$ cat src/rtl/bus_arb_pkg.sv
// Shared constants and types for the four-way round-robin bus arbiter.
package bus_arb_pkg;

  localparam int NUM_REQ = 4;
  localparam int SEL_W   = 2;

  // After reset the pointer sits on the last index so requester 0 wins first.
  localparam logic [SEL_W-1:0] LAST_RST = 2'd3;

  typedef enum logic {
    ARB_IDLE,
    ARB_GRANT
  } arb_state_t;

  function automatic logic [NUM_REQ-1:0] idx_to_onehot(input logic [SEL_W-1:0] idx);
    return NUM_REQ'(1) << idx;
  endfunction

endpackage

$ cat src/rtl/bus_rr_arbiter_rr_pick.sv
// Combinational round-robin picker: first eligible request after last, modulo NUM_REQ.
module rr_pick
  import bus_arb_pkg::*;
(
  input  logic [NUM_REQ-1:0] elig_i,
  input  logic [SEL_W-1:0]   last_i,
  output logic [SEL_W-1:0]   idx_o,
  output logic               vld_o
);

  logic [SEL_W-1:0] cand;

  // Walk from furthest to nearest so the nearest eligible index is written last.
  always_comb begin
    idx_o = '0;
    vld_o = 1'b0;
    cand  = '0;
    for (int k = NUM_REQ; k >= 1; k--) begin
      cand = last_i + SEL_W'(k);
      if (elig_i[cand]) begin
        idx_o = cand;
        vld_o = 1'b1;
      end
    end
  end

endmodule

$ cat src/rtl/bus_rr_arbiter.sv
// Round-robin owner of the shared bus select; grants are held until released.
// Optional grant watchdog compiled in with `define BUS_ARB_TIMEOUT_EN.
module bus_rr_arbiter
  import bus_arb_pkg::*;
#(
  parameter int MAX_HOLD = 16
) (
  input  logic               clk,
  input  logic               rst_n,
  input  logic [NUM_REQ-1:0] req,
  output logic [NUM_REQ-1:0] gnt,
  output logic [SEL_W-1:0]   sel,
  output logic               busy,
  output logic               timeout
);

  if (MAX_HOLD < 2 || MAX_HOLD > 255) begin : g_bad_max_hold
    $error("bus_rr_arbiter: MAX_HOLD must lie in 2..255");
  end

  arb_state_t         state_q, state_d;
  logic [SEL_W-1:0]   last_q, last_d;
  logic [NUM_REQ-1:0] gnt_q, gnt_d;
  logic [SEL_W-1:0]   sel_q, sel_d;
  logic               busy_q, busy_d;

  logic [NUM_REQ-1:0] elig;
  logic [SEL_W-1:0]   pick_idx;
  logic               pick_vld;
  logic               hold_expired;

`ifdef BUS_ARB_TIMEOUT_EN
  localparam logic [7:0] HOLD_LAST = 8'(MAX_HOLD - 1);

  logic [7:0]         hold_q, hold_d;
  logic [NUM_REQ-1:0] mask_q, mask_d;
  logic               timeout_q, timeout_d;

  assign elig         = req & ~mask_q;
  assign hold_expired = (hold_q == HOLD_LAST);
  assign timeout      = timeout_q;
`else
  assign elig         = req;
  assign hold_expired = 1'b0;
  assign timeout      = 1'b0;
`endif

  rr_pick u_pick (
    .elig_i (elig),
    .last_i (last_q),
    .idx_o  (pick_idx),
    .vld_o  (pick_vld)
  );

  always_comb begin
    state_d = state_q;
    last_d  = last_q;
    gnt_d   = gnt_q;
    sel_d   = sel_q;
    busy_d  = busy_q;
`ifdef BUS_ARB_TIMEOUT_EN
    hold_d    = hold_q;
    mask_d    = mask_q & req;
    timeout_d = 1'b0;
`endif
    case (state_q)
      ARB_IDLE: begin
        gnt_d  = '0;
        busy_d = 1'b0;
        if (pick_vld) begin
          gnt_d   = idx_to_onehot(pick_idx);
          sel_d   = pick_idx;
          busy_d  = 1'b1;
          last_d  = pick_idx;
          state_d = ARB_GRANT;
`ifdef BUS_ARB_TIMEOUT_EN
          hold_d  = '0;
`endif
        end
      end
      ARB_GRANT: begin
        if (!req[sel_q] || hold_expired) begin
          gnt_d   = '0;
          busy_d  = 1'b0;
          state_d = ARB_IDLE;
`ifdef BUS_ARB_TIMEOUT_EN
          // Owner still requesting means the watchdog revoked it; bar it until it lets go.
          if (req[sel_q]) begin
            timeout_d      = 1'b1;
            mask_d[sel_q]  = 1'b1;
          end
`endif
        end
`ifdef BUS_ARB_TIMEOUT_EN
        else begin
          hold_d = hold_q + 8'd1;
        end
`endif
      end
      default: state_d = ARB_IDLE;
    endcase
  end

  always_ff @(posedge clk or negedge rst_n) begin
    if (!rst_n) begin
      state_q <= ARB_IDLE;
      last_q  <= LAST_RST;
      gnt_q   <= '0;
      sel_q   <= '0;
      busy_q  <= 1'b0;
    end else begin
      state_q <= state_d;
      last_q  <= last_d;
      gnt_q   <= gnt_d;
      sel_q   <= sel_d;
      busy_q  <= busy_d;
    end
  end

`ifdef BUS_ARB_TIMEOUT_EN
  always_ff @(posedge clk or negedge rst_n) begin
    if (!rst_n) begin
      hold_q    <= '0;
      mask_q    <= '0;
      timeout_q <= 1'b0;
    end else begin
      hold_q    <= hold_d;
      mask_q    <= mask_d;
      timeout_q <= timeout_d;
    end
  end
`endif

  assign gnt  = gnt_q;
  assign sel  = sel_q;
  assign busy = busy_q;

endmodule

$ cat config.mk
export PLATFORM = ihp-sg13g2
export DESIGN_NAME = bus_rr_arbiter
export DESIGN_NICKNAME = d
export VERILOG_FILES = /design/src/rtl/bus_arb_pkg.sv /design/src/rtl/bus_rr_arbiter_rr_pick.sv /design/src/rtl/bus_rr_arbiter.sv
export SDC_FILE = /design/constraint.sdc
export NUM_CORES = 1
export LEC_CHECK = 0
export ABC_AREA = 0
export BUFFER_PORTS_ARGS = -buffer_cell sg13g2_buf_2
export CORE_AREA = 22 22 85 88
export DETAILED_ROUTE_END_ITERATION = 6
export DIE_AREA = 0 0 107 110
export PLACE_DENSITY = 0.47
export SLEW_MARGIN = 20
export SYNTH_ARGS = -nofsm -noshare
export SYNTH_HDL_FRONTEND = slang
export SYNTH_SLANG_ARGS = --single-unit
$ cat constraint.sdc
create_clock -name clk -period 1.3 [get_ports clk]
set_clock_uncertainty 0.2 [all_clocks]
set_input_delay 0.39 -clock clk [delete_from_list [all_inputs] [get_ports clk]]
set_output_delay 0.39 -clock clk [all_outputs]
set_load 0.02 [all_outputs]
==> impl_metrics.toml, run 1 <==
[place]
io_buffers = 12
hpwl_mm = 1.40
dpl.cell_count = 72
gp_congestion = 0.471

[global_route]
grt_max_degree = 9
grt_pass1_wl_mm = 2.64
gr-total-overflow = 0
grt_antenna_before_repair = 0
first_global_vias = 446
grt_usage_pct = 2.13

[timing]
timing.fmax_mhz = 851
hold_ws_ps = 96.3
tightest_slew_ps = 210
drv_fanout = 0
relSlewSlack_pct = 91.6
maxSlewViolCount = 0
min_period_over_period_pct = 90.4
finalHoldViolCount = 0
finalSetupTns_ps = 0
setup_violations = 0
rsz0062_at_grt = "no"
period_minus_slack_ps = 1180

[power]
powerDensity_mw_per_mm2 = 1130
ir_worst_vdd_mv = 2.43
leakage_nw = 186

[setup_path]
setup.worst_path.start = "req[1]"
r2r_end = "gnt[2]"
crit_path_cell_trace = "buf_2 > or2_1 > a221oi_1 > buf_2 > nand2_2 > o21ai_1"
slowest_stage = "a221oi_1"
worstRegToRegCells = 5
cp.arrival_ps = 1000
crit_fanout = 5
cp-end-kind = "register"
path_class = "input pin to register"
startpoint_type = "input pin"
regToRegSetupSlack_ps = 230
cpPeakStageDelay_ps = 150
crit_required_ps = 1120
r2r-start = "last_q[0]"
crit_path_end = "gnt[2]"
critPathMostFrequentCell = "buf_2"

[hold_path]
hold_path.class = "register to register"

[die]
die_y_um = 110
start_util_pct = 22.2
io_pins = 14
core_area_mm2 = 0.00404
die_width_um = 107
nWellTaps = 0
num_rows = 17
dieArea_mm2 = 0.0118

[clock_network]
cts_hold_buf = 0
cts_tree = "done"
cts_sinks = 10
cts_buffers = 3
root_buffer = "buf_2"
clk_pin_slew_worst_paths_ps = 50
htree_levels = 1
ctsResizeCount = 0
clk_latency_ps = 160
post-cts-setup-buffers = 0
cts_max_path_buffers = 2

[yosys]
synth-seq-cells = 10
syn_inst = 51
yosysSeqAreaShare_pct = 54.7
ys.warnings.count = 1
syn_nets = 57
avgSynthCellArea_um2 = 17.6
synth_cell_type_count = 20
yosysTopAreaCellShare_pct = 54.7
synth_area_um2 = 896
yosys.area.top_type = "dfrbpq_1"
synthTopCellsByArea = "dfrbpq_1, o21ai_1, mux4_1"

[drt]
wl_per_cell_um = 22.4
drt_iter0_markers = 15
totalWireLength_mm = 1.68
antenna_left = 0
route.detailed.drc = 0
vias = 420
via_per_inst = 5.60
first_pass_iters = 3

[cells_and_area]
stdcell_count = 75
syn_to_final_growth_pct = 23.1
n_antenna_cell = 0
fillers = 288
multiInputGateArea_um2 = 381
drive_gt1_share_pct = 26.7
register_area_um2 = 490
fin_nets = 83

[run_status]
status = "finished clean"

[run]
maxCapViolations = 0
-- report_power, final --
part           switching, W  internal, W
Clock             0.0000598    0.0000459
Combinational      0.000226     0.000212
Sequential        0.0000770     0.000627
Total              0.000363     0.000885
-- sequential cells by signal, summed over array words and instances, names as in the netlist --
signal / count
gnt: 4
state_q: 1
last_q: 2
busy: 1
sel: 2
-- stage by stage --
stage          cell area [µm²]  util [%]  total power (W)  setup WS, ps
2_1_floorplan              896         -         0.000966          78.9
3_3_place_gp              1080      26.6          0.00117         -25.8
3_5_place_dp              1080      26.6          0.00116         -24.2
4_1_cts                   1100      27.3          0.00126           136
5_1_grt                   1100      27.3          0.00133          57.0
6_report                  1100      27.3          0.00125           125
-- cell type report --
class,count,share of cell area [%]
timing repair buffer,22,16.9
multi-input combinational,37,34.5
inverter,2,0.987
tie,1,0.658
sequential,10,44.4
clock buffer,3,2.47
-- Yosys cell counts, drive strengths merged --
| cell type | number |
|---|---|
| inv | 2 |
| o21ai | 7 |
| tielo | 1 |
| or2 | 3 |
| and2 | 2 |
| a221oi | 1 |
| nor2 | 5 |
| a21oi | 4 |
| dfrbpq | 10 |
| nand3 | 4 |
| nand2 | 3 |
| a21o | 2 |
| and3 | 1 |
| buf | 1 |
| nor2b | 1 |
| nand2b | 2 |
| mux2 | 1 |
| mux4 | 1 |
-- critical path: cells and delay by family --
| kind | cells | cell delay (ps) |
|---|---|---|
| buf+inv | 2 | 200 |
| compound gates | 2 | 240 |
| simple gates | 2 | 170 |
-- layout by cell type, fill, tap and decap left out --
cell,n
a21o_1,2
a21oi_1,4
a221oi_1,1
and2_1,2
and3_1,1
buf_1,7
buf_2,18
dfrbpq_1,10
inv_1,2
mux2_1,1
mux4_1,1
nand2_1,2
nand2_2,1
nand2b_1,2
nand3_1,4
nor2_1,5
nor2b_1,1
o21ai_1,7
or2_1,2
or2_2,1
tielo,1
-- worst min-delay path by stage --
stage / startpoint / end / cells past startpoint
after floorplan: last_q[1] / last_q[1] / 2
after global placement: gnt[0] / gnt[0] / 2
after detailed placement: gnt[3] / gnt[3] / 2
after CTS: gnt[3] / gnt[3] / 2
after global routing: gnt[3] / gnt[3] / 2
final: gnt[3] / gnt[3] / 2
-- cells by family after synthesis --
| kind of cell | after synthesis | share of synthesized area (%) |
|---|---|---|
| flip-flops | 10 | 54.7 |
| buffers and inverters | 3 | 2.02 |
| AND/OR/NAND/NOR | 21 | 20.6 |
| multiplexers | 2 | 6.28 |
| other | 1 | 0.810 |
| AO/OA/AOI/OAI | 14 | 15.6 |
-- layer usage --
layer	GRT usage [%]	vias up	wire, µm
Metal1	-	233	-
Metal2	5.15	185	942
Metal3	3.54	2	731
Metal4	0	0	3
Metal5	0	-	0
(Power assumes the default switching activity.)
==> inputs of run 2 (changes only) <==
--- a/config.mk
+++ b/config.mk
@@ -7,10 +7,12 @@
 export LEC_CHECK = 0
 export ABC_AREA = 0
 export BUFFER_PORTS_ARGS = -buffer_cell sg13g2_buf_2
+export CAP_MARGIN = 20
 export CORE_AREA = 22 22 85 88
 export DETAILED_ROUTE_END_ITERATION = 6
 export DIE_AREA = 0 0 107 110
 export PLACE_DENSITY = 0.47
+export RECOVER_POWER = 100
 export SLEW_MARGIN = 20
 export SYNTH_ARGS = -nofsm -noshare
 export SYNTH_HDL_FRONTEND = slang
==> run 2 against run 1 <==
Final cell count unchanged; sequential power hardly changed; clock power barely moved; via count fell by 0.95%; fmax shrank 1.5%; non-clock buffer count did not move; cell area is 2.0% lower; critical path depth is the same; first-iteration DRC count is 13% lower.
==> impl_metrics.toml, run 2 (synthesis gave the netlist of run 1 again) <==
[setup_path]
cp-end-kind = "register"
cp.arrival_ps = 1020
slowest_stage = "a221oi_1"
crit_fanout = 4
crit_path_cell_trace = "buf_1 > or2_1 > a221oi_1 > buf_1 > nand2_2 > o21ai_1"
worstRegToRegCells = 5
crit_required_ps = 1120
path_class = "input pin to register"
critPathMostFrequentCell = "buf_1"
cpPeakStageDelay_ps = 140
startpoint_type = "input pin"

[timing]
maxSlewViolCount = 0
hold_ws_ps = 94.5
tightest_slew_ps = 213
finalHoldViolCount = 0
period_minus_slack_ps = 1190
min_period_over_period_pct = 91.7
worst_slack_ps = 108
relSlewSlack_pct = 91.5
setup_violations = 0
timing.fmax_mhz = 839
drv_fanout = 0
rsz0062_at_grt = "no"

[clock_network]
clk_latency_ps = 160
clk_pin_slew_worst_paths_ps = 50
ctsResizeCount = 0
post-cts-setup-buffers = 0
cts_hold_buf = 0
htree_levels = 1
cts_max_path_buffers = 2
cts_sinks = 10
root_buffer = "buf_2"
cts_buffers = 3
cts_tree = "done"

[cells_and_area]
fillers = 293
register_area_um2 = 490
final_common_cell = "buf_1"
fin_nets = 83
utilization_pct = 26.8
syn_to_final_growth_pct = 20.6
multiInputGateArea_um2 = 381
design_area_mm2 = 0.00108
largest_reg_flops = 4
mostFrequentLayoutCells = "buf_1, dfrbpq_1, o21ai_1, buf_2, nor2_1"
drive_gt1_share_pct = 10.7
n_antenna_cell = 0

[drt]
first_pass_iters = 2
via_per_inst = 5.55
totalWireLength_mm = 1.67
drt_iter0_markers = 13
wl_per_cell_um = 22.3
antenna_left = 0
route.detailed.drc = 0
vias = 416

[power]
powerDensity_mw_per_mm2 = 1130
ir_worst_vdd_mv = 2.42
leakage_nw = 186
total_power_w = 0.00122

[run]
maxCapViolations = 0

[place]
io_buffers = 12
dpl_cell_area_mm2 = 0.00108
pre_cts_ws_ps = -24.2
hpwl_mm = 1.40
gp_congestion = 0.471

[die]
core_area_mm2 = 0.00404
dieArea_mm2 = 0.0118
die_width_um = 107
io_pins = 14
start_util_pct = 22.2
die_y_um = 110
nWellTaps = 0
num_rows = 17

[global_route]
gr-total-overflow = 0
grt_usage_pct = 2.13
first_global_vias = 446
grt_antenna_before_repair = 0
grt_max_degree = 9
grt_pass1_wl_mm = 2.64

[hold_path]
hold_path.class = "register to register"
hold_path_depth = 2

[run_status]
status = "finished clean"
==> run 2: cell types whose count changed in the layout (fill, tap and decap cells not counted) <==
cell	previous run	this run
buf_1	7	19
buf_2	18	6
==> run 2: cell type report <==
type / instances / area share [%]
multi-input combinational: 37 / 35.2
clock buffer: 3 / 2.52
tie: 1 / 0.671
inverter: 2 / 1.01
sequential: 10 / 45.3
timing repair buffer: 22 / 15.3
==> run 2: metal layers <==
layer	GRT usage (%)	wire [µm]	vias to the layer above
Metal1	-	-	234
Metal2	5.15	945	180
Metal3	3.54	716	2
Metal4	0	10	0
Metal5	0	0	-
==> run 2: critical path: cells and delay by family <==
family	cells	cell delay, ps
compound gates	2	230
buf+inv	2	210
simple gates	2	190
==> run 2: final timing paths <==
kind | startpoint | slack (ps) | endpoint
setup / recovery | req[0] | 110 | gnt[2]
hold / removal | gnt[3] | 90 | gnt[3]
setup reg to reg | last_q[0] | 210 | gnt[2]
hold reg to reg | gnt[3] | 90 | gnt[3]
max in group asynchronous | rst_n | 380 | last_q[1]
min in group asynchronous | rst_n | 370 | state_q
==> run 2: metrics by stage <==
step           std cells  setup TNS, ps
2_1_floorplan         51              0
3_5_place_dp          72          -76.9
6_report              75              0
3_3_place_gp          72          -74.5
4_1_cts               75              0
5_1_grt               75              0
==> run 2: report_power, final <==
part / switching (W) / internal (W) / total [W]
clock network: 0.0000591 / 0.0000458 / 0.000105
logic: 0.000225 / 0.000185 / 0.000410
registers: 0.0000753 / 0.000627 / 0.000703
total: 0.000360 / 0.000858 / 0.00122
==> inputs of run 3 (changes only) <==
--- a/config.mk
+++ b/config.mk
@@ -8,9 +8,10 @@
 export ABC_AREA = 0
 export BUFFER_PORTS_ARGS = -buffer_cell sg13g2_buf_2
 export CAP_MARGIN = 20
-export CORE_AREA = 22 22 85 88
+export CORE_AREA = 18 18 81 84
+export CTS_BUF_LIST = sg13g2_buf_8
 export DETAILED_ROUTE_END_ITERATION = 6
-export DIE_AREA = 0 0 107 110
+export DIE_AREA = 0 0 99 102
 export PLACE_DENSITY = 0.47
 export RECOVER_POWER = 100
 export SLEW_MARGIN = 20
==> run 3 against run 2 <==
Register-to-register slack gained 30 ps; core utilization grew 1.4 points; first-iteration DRC count grew to 4.9 times the previous value; via count shrank 1.2%; sequential share of layout area shrank 1.9 points; combinational power shrank 2%; cell area grew 4.4%; largest cell class unchanged; setup slack lost 18 ps.
==> impl_metrics.toml, run 3 (synthesis gave the netlist of run 1 again) <==
[run_status]
status = "finished clean"

[drt]
metal2_length_um = 898
top_layer_used = "Metal4"
metal4_wirelength_um = 35
wl_per_cell_um = 21.2
via_per_inst = 5.48
totalWireLength_mm = 1.59
wl_metal3_um = 654
vias = 411
first_pass_iters = 4
antenna_left = 0
drt_iter0_markers = 64
route.detailed.drc = 0

[clock_network]
cts_max_path_buffers = 2
root_buffer = "buf_8"
clk_latency_ps = 120
post-cts-setup-buffers = 0
cts_buffers = 3
cts_hold_buf = 0
cts_sinks = 10
htree_levels = 1
cts_tree = "done"
ctsResizeCount = 0
clk_pin_slew_worst_paths_ps = 20

[power]
power_frac_seq_pct = 52.3
power_switching_w = 0.000365
leakage_nw = 183
intPower_w = 0.000985
sw_frac_of_total_pct = 27.0
ir_worst_vdd_mv = 3.12
pwr-share-comb_pct = 29.8
powerDensity_mw_per_mm2 = 1200
p_clk_share_pct = 17.9

[cells_and_area]
stdcell_count = 75
mostFrequentLayoutCells = "buf_1, dfrbpq_1, o21ai_1, nor2_1, buf_2"
fin_nets = 83
drive_gt1_share_pct = 13.3
largest_reg_flops = 4
utilization_pct = 28.1
n_antenna_cell = 0
final_common_cell = "buf_1"
syn_to_final_growth_pct = 25.9
register_area_um2 = 490
fillers = 286
multiInputGateArea_um2 = 381

[timing]
finalSetupTns_ps = 0
timing.fmax_mhz = 826
min_period_over_period_pct = 93.1
period_minus_slack_ps = 1210
rsz0062_at_grt = "no"
setup_violations = 0
maxSlewViolCount = 0
tightest_slew_ps = 283
drv_fanout = 0
worst_slack_ps = 89.3
finalHoldViolCount = 0
relSlewSlack_pct = 88.7

[global_route]
grt_antenna_before_repair = 0
grt_pass1_wl_mm = 2.69
grt_usage_pct = 2.45
first_global_vias = 429
grt_max_degree = 9
gr-total-overflow = 0

[setup_path]
crit_fanout = 5
path_class = "input pin to register"
cp.arrival_ps = 1000
crit_required_ps = 1090
startpoint_type = "input pin"
cp-end-kind = "register"
regToRegSetupSlack_ps = 240

[hold_path]
hold_path.class = "register to register"

[place]
dpl.cell_count = 72
pre_cts_ws_ps = -24.3
gp_congestion = 0.457
io_buffers = 12
hpwl_mm = 1.37

[die]
core_area_mm2 = 0.00401
start_util_pct = 22.4
num_rows = 17
io_pins = 14
dieArea_mm2 = 0.0101
die_width_um = 99
nWellTaps = 0
die_y_um = 102

[run]
maxCapViolations = 0
## run 3: cell count changes in the layout (fill, tap and decap cells not counted)
cell / previous run / this run
buf_1: 19 / 17
buf_2: 6 / 5
buf_8: 0 / 3
## run 3: final cells by class
cell class	count	share of cell area, %
inverters	2	0.965
clock buffers	3	6.27
repair buffers	22	15.0
multi-input cells	37	33.8
tie cells	1	0.643
flip-flops and latches	10	43.4
## run 3: final timing paths
path | from | endpoint | depth (start not counted)
worst max-delay path | req[1] | gnt[3] | 6
worst min-delay path | gnt[0] | gnt[0] | 2
worst max register to register | last_q[0] | gnt[3] | 5
worst min register to register | gnt[0] | gnt[0] | 2
max in group asynchronous | rst_n | sel[0] | 2
min in group asynchronous | rst_n | gnt[0] | 1
## run 3: stage by stage
stage | power, W | hold WS (ps) | area [µm²]
2_1_floorplan | 0.000966 | 111 | 896
3_3_place_gp | 0.00115 | 74.4 | 1070
3_5_place_dp | 0.00115 | 80.9 | 1070
4_1_cts | 0.00139 | 88.6 | 1140
5_1_grt | 0.00144 | 107 | 1130
6_report | 0.00135 | 84.2 | 1130
## run 3: worst max-delay path, stage by stage
cell and delay (ps):
buf_2 70, or2_1 100, a221oi_1 150, buf_2 130
nand2_2 70, o21ai_1 80
## run 3: routing by layer
metal / global-route usage (%) / vias to the layer above
Metal2: 6.39 / 172
Metal4: 0 / 0
Metal1: - / 233
Metal5: 0 / -
Metal3: 3.68 / 6
## run 3: power groups by stage
stage / clock, W / sequential (W) / combinational, W
finish: 0.000241 / 0.000706 / 0.000403
global route: 0.000259 / 0.000722 / 0.000455
CTS: 0.000246 / 0.000710 / 0.000435
detailed placement: 0 / 0.000715 / 0.000432
global placement: 0 / 0.000716 / 0.000435
floorplan: 0 / 0.000755 / 0.000211
